[src/rtl/shiftregister_universal.sv]
// Universal N-bit shift register: parallel load, single-step shifts, and a start/busy/done shift-by-k engine.
// Optional macro SHREG_ROTATE_EN enables rotate mode (01); without it mode 01 behaves as logical.
module shiftregister_universal #(
   parameter int N  = 10,
   parameter int CW = 4
) (
   input  logic          clk,
   input  logic          clr_n,
   input  logic          sclr,
   input  logic          load,
   input  logic [N-1:0]  data_in,
   input  logic          shift_s,
   input  logic          start,
   input  logic [CW-1:0] amount,
   input  logic          dir,
   input  logic [1:0]    mode,
   input  logic          ser_in,
   output logic [N-1:0]  data_out,
   output logic          ser_out,
   output logic          busy,
   output logic          done
);

   typedef enum logic {IDLE, RUN} state_t;

   state_t        state_reg, state_next;
   logic [N-1:0]  data_reg, data_next;
   logic [CW-1:0] count_reg, count_next;
   logic          dir_reg, dir_next;
   logic [1:0]    mode_reg, mode_next;
   logic          done_reg, done_next;

   // Fill bit depends on mode; mode 11 (and 01 without rotate) falls through to logical.
   function automatic logic [N-1:0] shift_fn(input logic [N-1:0] d, input logic dr,
                                             input logic [1:0] md, input logic si);
      logic fill;
      fill = si;
      if (md == 2'b10) begin
         fill = dr ? d[N-1] : 1'b0;
      end
`ifdef SHREG_ROTATE_EN
      else if (md == 2'b01) begin
         fill = dr ? d[0] : d[N-1];
      end
`endif
      if (dr) return {fill, d[N-1:1]};
      else    return {d[N-2:0], fill};
   endfunction

   always_comb begin
      state_next = state_reg;
      data_next  = data_reg;
      count_next = count_reg;
      dir_next   = dir_reg;
      mode_next  = mode_reg;
      done_next  = 1'b0;
      if (sclr) begin
         state_next = IDLE;
         data_next  = '0;
         count_next = '0;
      end else begin
         case (state_reg)
            IDLE: begin
               if (load) begin
                  data_next = data_in;
               end else if (start) begin
                  dir_next  = dir;
                  mode_next = mode;
                  if (amount == '0) begin
                     done_next = 1'b1;
                  end else begin
                     count_next = amount;
                     state_next = RUN;
                  end
               end else if (shift_s) begin
                  data_next = shift_fn(data_reg, dir, mode, ser_in);
               end
            end
            RUN: begin
               // Latched direction/mode, live serial input; load/start/shift_s are ignored here.
               data_next  = shift_fn(data_reg, dir_reg, mode_reg, ser_in);
               count_next = count_reg - CW'(1);
               if (count_reg == CW'(1)) begin
                  state_next = IDLE;
                  done_next  = 1'b1;
               end
            end
            default: state_next = IDLE;
         endcase
      end
   end

   always_ff @(posedge clk or negedge clr_n) begin
      if (!clr_n) begin
         state_reg <= IDLE;
         data_reg  <= '0;
         count_reg <= '0;
         dir_reg   <= 1'b0;
         mode_reg  <= 2'b00;
         done_reg  <= 1'b0;
      end else begin
         state_reg <= state_next;
         data_reg  <= data_next;
         count_reg <= count_next;
         dir_reg   <= dir_next;
         mode_reg  <= mode_next;
         done_reg  <= done_next;
      end
   end

   assign data_out = data_reg;
   assign busy     = (state_reg == RUN);
   assign done     = done_reg;
   assign ser_out  = ((state_reg == RUN) ? dir_reg : dir) ? data_reg[0] : data_reg[N-1];

endmodule

[config.mk]
export PLATFORM = ihp-sg13g2
export DESIGN_NAME = shiftregister_universal
export DESIGN_NICKNAME = d
export VERILOG_FILES = /design/src/rtl/shiftregister_universal.sv
export SDC_FILE = /design/constraint.sdc
export NUM_CORES = 1
export LEC_CHECK = 0
export ABC_CLOCK_PERIOD_IN_PS = 1800
export BUFFER_PORTS_ARGS = -buffer_cell sg13g2_buf_2
export CORE_MARGIN = 20
export CORE_UTILIZATION = 59
export DETAILED_ROUTE_END_ITERATION = 10
export PLACE_DENSITY = 0.95
export SYNTH_ARGS = -nofsm -noshare
export SYNTH_HDL_FRONTEND = slang
export SYNTH_SLANG_ARGS = --single-unit
[constraint.sdc]
create_clock -name clk -period 1.8 [get_ports clk]
set_input_delay 0.09 -clock clk [delete_from_list [all_inputs] [get_ports clk]]
set_output_delay 0.09 -clock clk [all_outputs]
set_load 0.01 [all_outputs]
[ihp-sg13g2_excerpts/config.mk]
# From ihp-sg13g2/config.mk (excerpt)
# The design's config.mk overrides what is set with ?=.
export DONT_USE_CELLS += \
sg13g2_lgcp_1 \
sg13g2_sighold \
sg13g2_slgcp_1 \
sg13g2_dfrbp_2
export IO_PLACER_V ?= Metal2
export IO_PLACER_H ?= Metal3
export CORE_MARGIN ?= 17.5
export PLACE_DENSITY ?= 0.65
export MIN_ROUTING_LAYER    ?= Metal2
export MAX_ROUTING_LAYER    ?= Metal5
[ihp-sg13g2_excerpts/tech.lef]
# From ihp-sg13g2/lef/sg13g2_tech.lef (excerpt)
LAYER Metal2
  TYPE ROUTING ;
  DIRECTION VERTICAL ;
  PITCH 0.48 ;
  WIDTH 0.20 ;
END Metal2
LAYER Metal3
  TYPE ROUTING ;
  DIRECTION HORIZONTAL ;
  PITCH 0.42 ;
  WIDTH 0.20 ;
END Metal3
LAYER Metal4
  TYPE ROUTING ;
  DIRECTION VERTICAL ;
  PITCH 0.48 ;
  WIDTH 0.20 ;
END Metal4
LAYER Metal5
  TYPE ROUTING ;
  DIRECTION HORIZONTAL ;
  PITCH 0.42 ;
  WIDTH 0.20 ;
END Metal5
# From ihp-sg13g2/lef/sg13g2_stdcell.lef (excerpt)
SITE CoreSite
  CLASS CORE ;
  SIZE 0.48 BY 3.78 ;
END CoreSite
[ihp-sg13g2_excerpts/setRC.tcl]
# From ihp-sg13g2/setRC.tcl (excerpt)
# kohm/um and pF/um, for estimates until the routed wires are extracted.
set_layer_rc -layer Metal2 -resistance 2.53519E-03 -capacitance 1.69121E-04
set_layer_rc -layer Metal3 -resistance 1.54329E-03 -capacitance 1.82832E-04
set_layer_rc -layer Metal4 -resistance 6.31424E-04 -capacitance 1.66454E-04
set_layer_rc -layer Metal5 -resistance 6.84051E-04 -capacitance 8.57431E-05
set_wire_rc -signal -resistance 2.07259E-03 -capacitance 1.73072E-04
set_wire_rc -clock -resistance 2.48603E-03 -capacitance 1.44812E-04
[ihp-sg13g2_excerpts/cells.lib]
/* An excerpt, not the whole library; the values are those that the flow read. It holds, for a
   selection of cell families, the type with the most total area after synthesis (run 1). Some cells
   of the worst setup path after synthesis (run 1) are included. Delay tables are given for some
   arcs of that path, cut to the rows and columns near its slews and loads. Where several tables fit
   an arc's edges, the slowest sets its delay; tables that set no delay on this path are left out.
   Further tables are examples, with their first few index points only. Everything else is left out.
   */
/* ihp-sg13g2/lib/sg13g2_stdcell_typ_1p20V_25C.lib */
library (sg13g2_stdcell_typ_1p20V_25C) {
  delay_model : table_lookup;
  capacitive_load_unit (1,pf);
  leakage_power_unit : "1pW";
  time_unit : "1ns";
  voltage_unit : "1V";
  nom_temperature : 25;
  nom_voltage : 1.2;
  operating_conditions (sg13g2_stdcell_typ_1p20V_25C) {
    process : 1;
    temperature : 25;
    voltage : 1.2;
  }
  power_lut_template (POWER_7x7ds1) {
    variable_1 : input_transition_time;
    variable_2 : total_output_net_capacitance;
  }
  lu_table_template (TIMING_DELAY_7x7ds1) {
    variable_1 : input_net_transition;
    variable_2 : total_output_net_capacitance;
  }
  power_lut_template (passive_POWER_7x1ds1) {
    variable_1 : input_transition_time;
  }
  cell (sg13g2_a21oi_1) {
    area : 9.072;
    cell_leakage_power : 114.477;
    pin (Y) {
      direction : "output";
      function : "!((A1*A2)+B1)";
    }
    pin (A1) {
      direction : "input";
      capacitance : 0.00301392;
      rise_capacitance : 0.00298592;
      fall_capacitance : 0.00304192;
    }
    pin (A2) {
      direction : "input";
      capacitance : 0.00304949;
      rise_capacitance : 0.00309582;
      fall_capacitance : 0.00300316;
    }
    pin (B1) {
      direction : "input";
      capacitance : 0.00287829;
      rise_capacitance : 0.0029488;
      fall_capacitance : 0.00280779;
    }
  }
  cell (sg13g2_a22oi_1) {
    area : 10.8486;
    pin (Y) {
      direction : "output";
      function : "!((A1*A2)+(B1*B2))";
      timing () {
        related_pin : "B1";
        timing_sense : negative_unate;
        timing_type : combinational;
        when : "(A1 * !A2)";
        cell_rise (TIMING_DELAY_7x7ds1) {
          index_1 ("0.0186, 0.0966");
          index_2 ("0.001, 0.0234");
          values ( \
            "0.0570122, 0.189285", \
            "0.0875936, 0.225227" \
          );
        }
      }
    }
    pin (A1) {
      direction : "input";
      capacitance : 0.00310361;
      rise_capacitance : 0.00308057;
      fall_capacitance : 0.00312665;
    }
    pin (A2) {
      direction : "input";
      capacitance : 0.00309569;
      rise_capacitance : 0.00314706;
      fall_capacitance : 0.00304433;
    }
    pin (B1) {
      direction : "input";
      capacitance : 0.00303787;
      rise_capacitance : 0.00317505;
      fall_capacitance : 0.0029007;
    }
    pin (B2) {
      direction : "input";
      capacitance : 0.00301539;
      rise_capacitance : 0.00307879;
      fall_capacitance : 0.002952;
    }
  }
  cell (sg13g2_buf_2) {
    area : 9.072;
    pin (X) {
      direction : "output";
      function : "A";
      timing () {
        related_pin : "A";
        timing_sense : positive_unate;
        timing_type : combinational;
        cell_rise (TIMING_DELAY_7x7ds1) {
          index_1 ("0.0186, 0.0966, 0.174");
          index_2 ("0.001, 0.0468, 0.078");
          values ( \
            "0.0560683, 0.126202, 0.169967", \
            "0.0935084, 0.164723, 0.20844", \
            "0.117733, 0.190429, 0.234213" \
          );
        }
      }
    }
    pin (A) {
      direction : "input";
      capacitance : 0.00261926;
      rise_capacitance : 0.002663;
      fall_capacitance : 0.00257552;
    }
  }
  cell (sg13g2_dfrbpq_1) {
    area : 48.9888;
    cell_leakage_power : 510.516;
    pin (Q) {
      direction : "output";
      function : "IQ";
      timing () {
        related_pin : "CLK";
        timing_sense : non_unate;
        timing_type : rising_edge;
        cell_rise (TIMING_DELAY_7x7ds1) {
          index_1 ("0.0186, 0.0966, 0.174");
          index_2 ("0.001, 0.0234");
          values ( \
            "0.156312, 0.221556", \
            "0.193883, 0.259702", \
            "0.219552, 0.28525" \
          );
        }
      }
    }
    pin (CLK) {
      direction : "input";
      capacitance : 0.00276968;
      rise_capacitance : 0.00296935;
      fall_capacitance : 0.00253673;
      internal_power () {
        rise_power (passive_POWER_7x1ds1) {
          index_1 ("0.0186, 0.0966, 0.174");
          values ( \
            "0.0110468, 0.0106605, 0.0106869" \
          );
        }
      }
    }
    pin (D) {
      direction : "input";
      capacitance : 0.00141962;
      rise_capacitance : 0.00140953;
      fall_capacitance : 0.00142972;
    }
    pin (RESET_B) {
      direction : "input";
      capacitance : 0.00508666;
      rise_capacitance : 0.00509659;
      fall_capacitance : 0.00507838;
    }
    ff (IQ,IQN) {
      clear : "RESET_B'";
      clocked_on : "CLK";
      next_state : "D";
    }
  }
  cell (sg13g2_mux2_1) {
    area : 18.144;
    cell_leakage_power : 246.339;
    pin (X) {
      direction : "output";
      function : "(!S*A0)+(S*A1)";
      timing () {
        related_pin : "S";
        timing_sense : negative_unate;
        timing_type : combinational;
        when : "(A0 * !A1)";
        cell_fall (TIMING_DELAY_7x7ds1) {
          index_1 ("0.0186, 0.0966");
          index_2 ("0.001, 0.0234");
          values ( \
            "0.138607, 0.204684", \
            "0.171992, 0.237997" \
          );
        }
      }
      internal_power () {
        related_pin : "S";
        rise_power (POWER_7x7ds1) {
          index_1 ("0.0186, 0.0966");
          index_2 ("0.001, 0.0234");
          values ( \
            "0.00907677, 0.00945737", \
            "0.00898543, 0.00934673" \
          );
        }
      }
    }
    pin (A0) {
      direction : "input";
      capacitance : 0.00278055;
      rise_capacitance : 0.00282301;
      fall_capacitance : 0.00273808;
    }
    pin (A1) {
      direction : "input";
      capacitance : 0.00288461;
      rise_capacitance : 0.0029269;
      fall_capacitance : 0.00284232;
    }
    pin (S) {
      direction : "input";
      capacitance : 0.00505031;
      rise_capacitance : 0.00509659;
      fall_capacitance : 0.00500403;
    }
  }
  cell (sg13g2_nand2_1) {
    area : 7.2576;
    cell_leakage_power : 81.2456;
    pin (Y) {
      direction : "output";
      function : "!(A*B)";
    }
    pin (A) {
      direction : "input";
      capacitance : 0.00288593;
      rise_capacitance : 0.00292764;
      fall_capacitance : 0.00284422;
    }
    pin (B) {
      direction : "input";
      capacitance : 0.00297812;
      rise_capacitance : 0.00309603;
      fall_capacitance : 0.0028602;
    }
  }
  cell (sg13g2_o21ai_1) {
    area : 9.072;
    cell_leakage_power : 126.64;
    pin (Y) {
      direction : "output";
      function : "!((A1+A2)*B1)";
      timing () {
        related_pin : "A2";
        timing_sense : negative_unate;
        timing_type : combinational;
        cell_fall (TIMING_DELAY_7x7ds1) {
          index_1 ("0.0186, 0.0966, 0.174");
          index_2 ("0.001, 0.0234, 0.039");
          values ( \
            "0.0393224, 0.133673, 0.19786", \
            "0.0625656, 0.168741, 0.233757", \
            "0.0752713, 0.197652, 0.26575" \
          );
        }
      }
    }
    pin (A1) {
      direction : "input";
      capacitance : 0.00337155;
      rise_capacitance : 0.00346418;
      fall_capacitance : 0.00327892;
    }
    pin (A2) {
      direction : "input";
      capacitance : 0.0033406;
      rise_capacitance : 0.00352754;
      fall_capacitance : 0.00315366;
    }
    pin (B1) {
      direction : "input";
      capacitance : 0.00320963;
      rise_capacitance : 0.00329962;
      fall_capacitance : 0.00311964;
    }
  }
}
Yosys cells after proc, flatten, opt, wreduce, memory -nomap -nowiden. Cells that the tools add are included.

Flip-flop bits (word level): 19. Input bits: 24. Output and inout port bits: 13. Logic and storage cells: 52.

Add/subtract/negate cells: 1. Equality and inequality tests: 8. Muxes and demuxes: 30. Bitwise logic cells: 3. Reduce and logical (&&, ||, !) cells: 4.

Operators by type and width (count): two-way mux 10 bit (6); one-hot mux 10 bit (2 select lines) (1); two-way mux 1 bit (16); two-way mux 4 bit (4); != test 3 bit (second input constant) (3); != test 4 bit (second input constant) (2); one-hot mux 4 bit (2 select lines) (1); == test 2 bit (second input constant) (2); == test 4 x 1 -> 1 bit (second input constant) (1); logical NOT 4 bit (1); one-hot mux 1 bit (2 select lines) (2); AND reduction 4 bit (1); subtractor 4 x 1 -> 4 bit (second input constant) (1); NOT 1 bit (3); AND reduction 3 bit (1); AND reduction 2 bit (1).

Depth between registers and ports, before layout. Gate-level depths: netlist (run 1).

Depth after elaboration: 8. Mapped depth: 5. Depth with buffers taken out: 4.

Worst setup path before layout (run 1). No wires, ideal clock.

Path type: reg2reg. From: register dir_reg. To: register data_reg[1], in the netlist data_out[1]. Setup time: 0.122 ns. Data arrival time: 0.669 ns. Data required time: 1.678 ns. Slack: 1.010 ns. Stages on the path, launching flop included: 5. Path buffers: 1. Clock period less this slack: 0.790 ns. Cell sequence: dfrbpq_1 -> buf_2 -> mux2_1 -> a22oi_1 -> o21ai_1.

Cells in the longest elaborated chain, start to end: 3.

RTL lines: start: declaration (RTL line 29) `logic dir_reg, dir_next;`; start signal: assignment (RTL line 105) `dir_reg <= dir_next;`; two-way mux 10 bit (RTL line 46) `if (dr) return {fill, d[N-1:1]};`; one-hot mux 10 bit (2 select lines) (RTL line 62) `case (state_reg)`; two-way mux 10 bit (RTL line 57) `if (sclr) begin`; end signal: assignment (RTL line 103) `data_reg <= data_next;`; end: declaration (RTL line 27) `logic [N-1:0] data_reg, data_next;`.

Every way passes these cells. A chain may end at the register's enable or synchronous reset.

Worst setup path after layout (run 1).
From: register state_reg, in the netlist busy. To: output ser_out.

Cells in the longest elaborated chain, start to end: 2.

RTL lines: start: declaration (RTL line 26) `state_t state_reg, state_next;`; start signal: assignment (RTL line 102) `state_reg <= state_next;`; two-way mux 1 bit (2 in series) (RTL line 114) `assign ser_out = ((state_reg == RUN) ? dir_reg : dir) ? data_reg[0] : data_reg[N-1];`; end: declaration (RTL line 19) `output logic ser_out,`.

Every way passes these cells.

Use of the excerpt's cells after synthesis (run 1).
Cells by type: dfrbpq_1 (count 19, total area 930.8 um2); mux2_1 (count 15, total area 272.2 um2); nand2_1 (count 23, total area 166.9 um2); a21oi_1 (count 18, total area 163.3 um2); o21ai_1 (count 14, total area 127.0 um2); a22oi_1 (count 9, total area 97.6 um2); buf_2 (count 4, total area 36.3 um2); types not in the excerpt (22) (count 70, total area 727.6 um2); all cells (count 172, total area 2521.7 um2).

Cell delays on the worst setup path before layout (run 1). No wires, ideal clock.

Path type: reg2reg. Launch clock arrival: 0.0000 ns.

Arcs: dfrbpq_1 (pins CLK -> Q, transitions rise -> rise, input slew 0.0000 ns, fanout 5, load 0.0202 pF, cell delay 0.2032 ns, output arrival 0.2032 ns); buf_2 (pins A -> X, transitions rise -> rise, input slew 0.0909 ns, fanout 10, load 0.0407 pF, cell delay 0.1525 ns, output arrival 0.3557 ns); mux2_1 (pins S -> X, transitions rise -> fall, input slew 0.0930 ns, fanout 1, load 0.0029 pF, cell delay 0.1761 ns, output arrival 0.5318 ns); a22oi_1 (pins B1 -> Y, transitions fall -> rise, input slew 0.0363 ns, fanout 1, load 0.0035 pF, cell delay 0.0790 ns, output arrival 0.6108 ns); o21ai_1 (pins A2 -> Y, transitions rise -> fall, input slew 0.0739 ns, fanout 1, load 0.0014 pF, cell delay 0.0578 ns, output arrival 0.6686 ns).

Data arrival time: 0.6686 ns. Data required time: 1.6785 ns. Slack: 1.0099 ns.

==> flow_metrics.py, run 1 <==
metrics = {
    "routing": {
        "drc": 0,
        "drt_pre_antenna_iters": 6,
        "viasPerCell": 6.38,
        "wl_mm": 5.38,
        "wl_per_cell_um": 24.7,
        "metal2Wirelength_mm": 2.88,
        "wl_metal4_um": 256,
        "drt_iter0_drc": 110,
        "routed.top_layer": "Metal4",
        "ant_nets": 0,
        "vias": 1390,
        "wl_metal3_mm": 2.24,
    },
    "clocking": {
        "cts_htree_levels": 2,
        "cts_setup_buffers": 0,
        "clock_path_buffers": 2,
        "clock-sinks": 19,
        "clock_latency_ns": 0.20,
        "clockRootBuffer": "buf_2",
        "cts_hold_buffers": 0,
        "numCtsBuffers": 5,
        "post_cts_resized": 0,
        "cts_tree": "built",
        "clk_pin_slew_worst_paths_ns": 0.06,
    },
    "timing": {
        "fin_skew_ns": 0.0111,
        "slew_violations": 0,
        "setup_viol": 0,
        "rsz0062_at_grt": "false",
        "tightestPinTransition_ns": 0.309,
        "drv_fanout": 0,
        "relSlewSlack_pct": 87.7,
        "fmax_mhz": 772,
        "period_share_pct": 72.0,
        "tns_ns": 0,
        "min_period_ns": 1.30,
        "hold_viol": 0,
    },
    "final_layout": {
        "area_delta_synth_final_pct": 12.4,
        "fillers": 185,
        "final_nets": 243,
        "largest_reg_flops": 10,
        "final_core_util_pct": 72.3,
        "drive_gt1_share_pct": 20.6,
        "n_antenna_cell": 0,
    },
    "floorplanning": {
        "rows": 16,
        "initial_core_util_pct": 64.4,
        "die_h_um": 105,
        "ios": 37,
        "die_area_um2": 11100,
        "die_width_um": 105,
        "taps": 0,
        "core_area_um2": 3920,
    },
    "setup_path": {
        "crit_fanout": 7,
        "worstSetupPathType": "reg -> out",
        "end_kind": "output pin",
        "regToRegSetupSlack_ns": 0.66,
        "worstPathArrival_ns": 1.21,
        "start_kind": "flip-flop",
        "required_ns": 1.71,
    },
    "pwr": {
        "sw_frac_of_total_pct": 23.5,
        "p_int_w": 0.000811,
        "ir_drop_mv": 4.71,
        "switchingPower_w": 0.000249,
        "p_clk_share_pct": 14.2,
        "p_per_area_nw_per_um2": 374,
        "pwr-share-comb_pct": 22.5,
        "p_seq_share_pct": 63.3,
        "power.leakage_nw": 84.6,
    },
    "grt": {
        "grt_pass1_wl_mm": 8.45,
        "grt_max_degree": 9,
        "grt_pass1_vias": 1339,
        "grt_antenna_before_repair": 0,
        "overflow": 0,
        "track_usage_pct": 7.01,
    },
    "synthesis": {
        "ys_seq_area_share_pct": 36.9,
        "syn_avg_cell_area_um2": 14.7,
        "syn_area_um2": 2520,
        "yosysWarnings": 1,
        "synthesis.instances": 172,
        "ys_types": 29,
        "syn_nets": 196,
        "synth_flop_cell": "dfrbpq_1",
        "synth_seq_cells": 19,
    },
    "placement": {
        "gp_congestion": 0.515,
        "place.port_buffers": 36,
        "dp_hpwl_mm": 4.37,
    },
    "status": {
        "status": "completed",
    },
    "job": {
        "cap_violations": 0,
    },
    "min_path": {
        "hold_path_class": "in -> async",
    },
}
logic make-up after synthesis:
family / synth area share [%]
AO/OA/AOI/OAI: 18.1
XOR/XNOR: 1.15
buffers and inverters: 9.93
flip-flops: 36.9
multiplexers: 10.8
AND/OR/NAND/NOR: 23.1
layer usage:
metal / vias to the layer above / global-route usage, %
Metal1: 700 / -
Metal2: 626 / 18.9
Metal3: 64 / 10.3
Metal4: 0 / 0
Metal5: - / 0
Yosys cell counts, drive strengths merged (2+ instances only):
library cell	number	area, um^2
nand2	24	178
dfrbpq	19	931
a21oi	18	163
mux2	15	272
inv	14	76.2
o21ai	14	127
buf	11	174
nand2b	11	99.8
a22oi	9	97.6
nand3	9	81.6
nor2b	8	76.2
a221oi	3	43.5
and2	3	27.2
a21o	2	25.4
nor2	2	14.5
nor4	2	32.7
or3	2	25.4
through the flow:
step                      total power, W  std cells  hold WS [ns]  area [um^2]  worst slack, ns
after detailed placement        0.000916        212         0.300         2780            0.642
final                            0.00106        218        0.0898         2830            0.504
after global placement          0.000903        212         0.293         2780            0.694
after global routing             0.00110        218        0.0666         2830            0.411
after floorplan                 0.000841        172         0.187         2520             1.01
after CTS                        0.00106        218        0.0852         2830            0.491
final timing paths:
check / start / end / cells after the start
max: busy / ser_out / 5
min: clr_n / data_out[1] / 1
max reg2reg: busy / data_out[0] / 6
min reg2reg: mode_reg[0] / mode_reg[0] / 1
max in group asynchronous: clr_n / count_reg[2] / 2
min in group clk: mode[0] / mode_reg[0] / 2
critical path: stages, from the launching register on:
cell and delay (ns):
dfrbpq_1 0.27, buf_1 0.16, buf_1 0.17, mux2_1 0.20, o21ai_1 0.10, buf_2 0.11
layout make-up:
type / instances / area (um^2) / share of cell area (%)
Clock buffer: 5 / 45.4 / 1.60
Clock inverter: 1 / 5.44 / 0.192
Inverter: 14 / 76.2 / 2.69
Multi-Input combinational cell: 128 / 1340 / 47.3
Sequential cell: 19 / 931 / 32.8
Timing Repair Buffer: 51 / 435 / 15.4
placed cells by master, fill, tap and decap left out:
cell type  synthesis  final
a21o_1             2      2
a21oi_1           18     18
a221oi_1           3      3
a22oi_1            9      9
and2_1             3      3
buf_1              3     15
buf_2              4     41
dfrbpq_1          19     19
inv_1             14     15
mux2_1            15     15
nand2_1           23     23
nand2_2            1      1
nand2b_1          11     11
nand3_1            9      9
nand3b_1           1      1
nor2_1             2      2
nor2b_1            7      7
nor2b_2            1      1
nor3_1             1      1
nor4_1             1      1
nor4_2             1      1
o21ai_1           14     14
or2_2              1      1
or3_1              2      2
or4_1              1      1
xnor2_1            1      1
xor2_1             1      1
power groups by stage:
stage	registers, W	logic, W	clock network (W)
2_1_floorplan	0.000672	0.000169	0
5_1_grt	0.000675	0.000259	0.000171
3_3_place_gp	0.000677	0.000226	0
3_5_place_dp	0.000680	0.000236	0
6_report	0.000671	0.000239	0.000150
4_1_cts	0.000671	0.000238	0.000154
Note: power is estimated with default switching activity, not from simulation.
==> inputs of run 2 (changes only) <==
- ABC_AREA: default -> 1
- ABC_CLOCK_PERIOD_IN_PS: 1800 -> 1200
- CORE_UTILIZATION: 59 -> 54
- PLACE_DENSITY: 0.95 -> 0.93
- clock period: 1.8 -> 1.2 ns (I/O delays scaled with it)
==> flow_metrics.py, run 2 <==
metrics = {
    "synthesis": {
        "synth_comb_area_leader": "simple AND/OR/NAND/NOR gates",
        "syn_area_um2": 2430,
        "synth_xor_area_share_pct": 0.597,
        "yosysMostFrequentCell": "nand2_1",
        "yosysWarnings": 1,
        "ys_types": 27,
        "synth_mux_area_share_pct": 0.746,
        "synth_flop_cell": "dfrbpq_1",
        "syn_avg_cell_area_um2": 12.8,
        "ys_seq_area_share_pct": 38.3,
        "netlist_top_cells_count": "nand2_1, o21ai_1, dfrbpq_1",
        "synth_compound_area_share_pct": 18.9,
        "synthSimpleGateAreaFrac_pct": 32.8,
        "synthesis.instances": 190,
        "ys_top_cells_by_area": "dfrbpq_1, nand2_1, o21ai_1, a21oi_1, a22oi_1",
        "synth_largest_area_cell": "dfrbpq_1",
        "synth_top_area_share_pct": 38.3,
        "synth_seq_cells": 19,
        "syn_nets": 214,
    },
    "clocking": {
        "clock_path_buffers": 2,
        "cts_htree_levels": 2,
        "post_cts_resized": 0,
        "clock_latency_ns": 0.19,
        "clockRootBuffer": "buf_2",
        "numCtsBuffers": 5,
        "cts_setup_buffers": 0,
        "cts_tree": "built",
        "clk_pin_slew_worst_paths_ns": 0.05,
        "clock-sinks": 19,
        "cts_hold_buffers": 0,
    },
    "final_layout": {
        "final_cell_mix": "nand2_1, buf_2, o21ai_1, dfrbpq_1, inv_1",
        "drive_gt1_share_pct": 21.8,
        "final_common_cell": "nand2_1",
        "largest_reg_flops": 10,
        "fillers": 245,
        "final_cell_count_no_fill": 239,
        "n_antenna_cell": 0,
        "area_delta_synth_final_pct": 14.9,
        "final_nets": 264,
    },
    "floorplanning": {
        "ios": 37,
        "die_h_um": 107,
        "initial_core_util_pct": 56.7,
        "core_area_um2": 4290,
        "die_width_um": 107,
        "taps": 0,
        "die_area_um2": 11500,
        "rows": 17,
    },
    "routing": {
        "wl_per_cell_um": 21.4,
        "wl_metal3_mm": 2.12,
        "viasPerCell": 5.70,
        "vias": 1363,
        "drc": 0,
        "ant_nets": 0,
        "metal2Wirelength_mm": 2.79,
        "drt_iter0_drc": 58,
        "wl_mm": 5.11,
        "wl_metal4_um": 210,
        "drt_pre_antenna_iters": 4,
    },
    "setup_path": {
        "worstSetupPathType": "reg -> out",
        "start_kind": "flip-flop",
        "crit_start": "busy",
        "crit_fanout": 6,
        "rr_startpoint": "busy",
        "worstPathArrival_ns": 0.99,
        "crit_end": "ser_out",
        "reg2reg_depth": 6,
        "required_ns": 1.14,
        "r2r_end": "data_out[8]",
        "regToRegSetupSlack_ns": 0.21,
        "end_kind": "output pin",
    },
    "grt": {
        "grt_pass1_wl_mm": 8.34,
        "grt_pass1_vias": 1355,
        "track_usage_pct": 6.72,
        "grt_max_degree": 9,
        "grt_antenna_before_repair": 0,
        "overflow": 0,
    },
    "pwr": {
        "p_per_area_nw_per_um2": 535,
        "ir_drop_mv": 13.0,
        "power.leakage_nw": 105,
    },
    "timing": {
        "slew_violations": 0,
        "drv_fanout": 0,
        "setup_slack_ns": 0.150,
        "rsz0062_at_grt": "false",
        "period_share_pct": 87.5,
        "setup_viol": 0,
        "hold_viol": 0,
        "tightestPinTransition_ns": 0.214,
        "min_period_ns": 1.05,
        "relSlewSlack_pct": 91.5,
        "tns_ns": 0,
        "fin_skew_ns": 0.00112,
        "fmax_mhz": 952,
    },
    "placement": {
        "place.port_buffers": 36,
        "post-place-cells": 233,
        "gp_congestion": 0.539,
        "dp_slack_ns": 0.239,
        "dp_hpwl_mm": 4.19,
    },
    "status": {
        "status": "completed",
    },
    "job": {
        "cap_violations": 0,
    },
    "min_path": {
        "hold_path_class": "in -> reg",
    },
}
## run 2: logic make-up (layout without fill, tap and decap cells)
kind of cell / count (synthesis) / in the layout
xor gates and xnor gates: 1 / 1
AOI/OAI and AO/OA: 49 / 49
buffers and inverters: 22 / 71
muxes: 1 / 1
and+or+nand+nor: 98 / 98
DFF: 19 / 19
## run 2: report_power, final
part | switching [W] | internal (W)
Clock | 0.000125 | 0.0000850
Combinational | 0.000166 | 0.000125
Sequential | 0.0000533 | 0.000941
## run 2: cell type report
type | count | area, um^2 | area share [%]
Timing Repair Buffer | 49 | 421 | 15.1
Clock buffer | 5 | 45.4 | 1.62
Multi-Input combinational cell | 149 | 1290 | 46.1
Sequential cell | 19 | 931 | 33.3
Clock inverter | 1 | 5.44 | 0.195
Inverter | 16 | 103 | 3.70
## run 2: how the worst min path moves through the flow
stage	from	to	slack, ns	cells after the start
after CTS	mode[0]	mode_reg[0]	0.07	3
final	mode[0]	mode_reg[0]	0.07	3
after global routing	mode[1]	mode_reg[1]	0.05	2
after global placement	mode[0]	mode_reg[0]	0.26	3
after detailed placement	mode[1]	mode_reg[1]	0.27	2
after floorplan	clr_n	busy	0.16	0
## run 2: layer usage
metal	vias up	share of wire, %	track usage, %
Metal3	47	41	9.57
Metal1	739	-	-
Metal2	577	54	18.5
Metal5	-	0	0
Metal4	0	4.1	0
## run 2: per-stage QoR
stage	power, W	utilization [%]	cell area (um^2)	hold slack (ns)
finish	0.00149	65.2	2800	0.0693
global placement	0.00129	64.0	2750	0.263
CTS	0.00150	65.2	2800	0.0687
floorplan	0.00118	-	2430	0.157
global route	0.00157	65.2	2800	0.0499
detailed placement	0.00130	64.0	2750	0.272
## run 2: worst max-delay path: stages (launching register included)
cell	delay [ns]
dfrbpq_1	0.29
buf_1	0.18
o21ai_1	0.12
nor2_1	0.08
a21oi_1	0.04
buf_2	0.10
==> inputs of run 3 (changes only) <==
- BUFFER_PORTS_ARGS: -buffer_cell sg13g2_buf_2 -> default
- CORE_UTILIZATION: 54 -> 62
- DONT_BUFFER_PORTS: default -> 1
- PLACE_DENSITY: 0.93 -> 0.92
==> flow_metrics.py, run 3 (synthesized netlist as in run 2, its figures left out) <==
metrics = {
    "placement": {
        "dp_hpwl_mm": 4.06,
        "gp_congestion": 0.526,
        "place.port_buffers": 0,
    },
    "setup_path": {
        "required_ns": 1.27,
        "end_kind": "flip-flop",
        "worstSetupPathType": "reg -> reg",
        "crit_fanout": 6,
        "start_kind": "flip-flop",
        "worstPathArrival_ns": 1.15,
    },
    "clocking": {
        "clock_latency_ns": 0.19,
        "cts_htree_levels": 2,
        "clockRootBuffer": "buf_2",
        "clk_pin_slew_worst_paths_ns": 0.07,
        "post_cts_resized": 0,
        "clock-sinks": 19,
        "cts_tree": "built",
        "clock_path_buffers": 2,
        "cts_setup_buffers": 0,
        "numCtsBuffers": 5,
    },
    "pwr": {
        "switchingPower_w": 0.000337,
        "ir_drop_mv": 5.63,
        "total_power_w": 0.00145,
        "p_int_w": 0.00111,
        "sw_frac_of_total_pct": 23.2,
        "p_seq_share_pct": 69.4,
        "power.leakage_nw": 76.8,
        "p_clk_share_pct": 15.4,
        "p_per_area_nw_per_um2": 583,
        "pwr-share-comb_pct": 15.2,
    },
    "grt": {
        "grt_antenna_before_repair": 0,
        "grt_pass1_wl_mm": 8.22,
        "grt_max_degree": 20,
        "grt_pass1_vias": 1284,
        "track_usage_pct": 6.89,
        "overflow": 0,
    },
    "floorplanning": {
        "die_width_um": 103,
        "die_area_um2": 10500,
        "taps": 0,
        "initial_core_util_pct": 68.8,
        "core_area_um2": 3540,
        "rows": 15,
        "die_h_um": 103,
        "ios": 37,
    },
    "routing": {
        "wl_per_cell_um": 25.4,
        "vias": 1368,
        "drc": 0,
        "drt_pre_antenna_iters": 4,
        "viasPerCell": 6.74,
        "ant_nets": 0,
        "drt_iter0_drc": 98,
        "wl_mm": 5.15,
    },
    "job": {
        "cap_violations": 0,
    },
    "timing": {
        "relSlewSlack_pct": 90.1,
        "rsz0062_at_grt": "false",
        "period_share_pct": 89.6,
        "slew_violations": 0,
        "setup_viol": 0,
        "fin_skew_ns": 0.00984,
        "tightestPinTransition_ns": 0.249,
        "tns_ns": 0,
        "hold_viol": 0,
        "min_period_ns": 1.08,
        "fmax_mhz": 930,
        "drv_fanout": 0,
    },
    "final_layout": {
        "final_cell_mix": "nand2_1, o21ai_1, dfrbpq_1, inv_1, buf_1",
        "n_antenna_cell": 0,
        "final_nets": 228,
        "drive_gt1_share_pct": 7.88,
        "largest_reg_flops": 10,
        "area_delta_synth_final_pct": 2.24,
        "fillers": 179,
        "final_common_cell": "nand2_1",
    },
    "status": {
        "status": "completed",
    },
    "min_path": {
        "hold_path_class": "in -> reg",
    },
}
[run 3: changes by cell type in the layout (fill, tap and decap cells not counted), sizes merged]
cell,previous run,this run
dlygate4sd3,0,2
buf,54,16
[run 3: worst max-delay path, stage by stage, from the launching register on]
cell and delay (ns):
dfrbpq_1 0.31, nor3_2 0.08, and2_1 0.14, nor2_2 0.15, buf_1 0.16, nand2_1 0.08
nand2_1 0.04
[run 3: per-stage QoR]
step / utilization (%) / area (um^2) / instances / hold slack (ns) / setup slack, ns
2_1_floorplan: - / 2430 / 190 / 0.157 / 0.326
3_3_place_gp: 67.3 / 2380 / 192 / 0.167 / 0.228
3_5_place_dp: 67.3 / 2380 / 192 / 0.166 / 0.181
4_1_cts: 69.2 / 2450 / 199 / 0.00457 / 0.138
5_1_grt: 70.3 / 2490 / 203 / 0.0117 / 0.0452
6_report: 70.3 / 2490 / 203 / 0.0160 / 0.125
[run 3: layer usage]
layer	wire, um	track usage (%)	vias up
Metal1	-	-	670
Metal2	2410	17.2	610
Metal3	2390	10.9	86
Metal4	347	0.274	2
Metal5	9	0	-
[run 3: timing repair]
| item | 4_1_cts | 5_1_grt |
|---|---|---|
| hold buffers | 1 | 1 |
| setup endpoints to repair | 0 | 0 |
| hold endpoints to repair | 19 | 1 |
[run 3: layout make-up]
cell class	count	area (um^2)	share of cell area [%]
multi-input combinational	149	1290	51.9
inverter	16	103	4.16
timing repair buffer	13	112	4.52
sequential	19	931	37.4
clock buffer	5	45.4	1.82
clock inverter	1	5.44	0.219
[run 3: path summary, 6_finish.rpt]
kind | slack [ns] | depth (start not counted) | end | startpoint
max | 0.12 | 6 | data_out[5] | busy
min | 0.02 | 2 | dir_reg | start
max reg2reg | 0.12 | 6 | data_out[5] | busy
min reg2reg | 0.32 | 2 | count_reg[3] | count_reg[3]
max in group asynchronous | 0.37 | 3 | data_out[0] | clr_n
min in group asynchronous | 0.52 | 2 | mode_reg[1] | clr_n
[run 3: power groups by stage]
stage	Sequential, W	Clock [W]	Combinational [W]
global route	0.00101	0.000247	0.000249
detailed placement	0.00102	0	0.000202
global placement	0.00102	0	0.000191
CTS	0.00101	0.000224	0.000213
floorplan	0.000999	0	0.000184
finish	0.00101	0.000223	0.000221
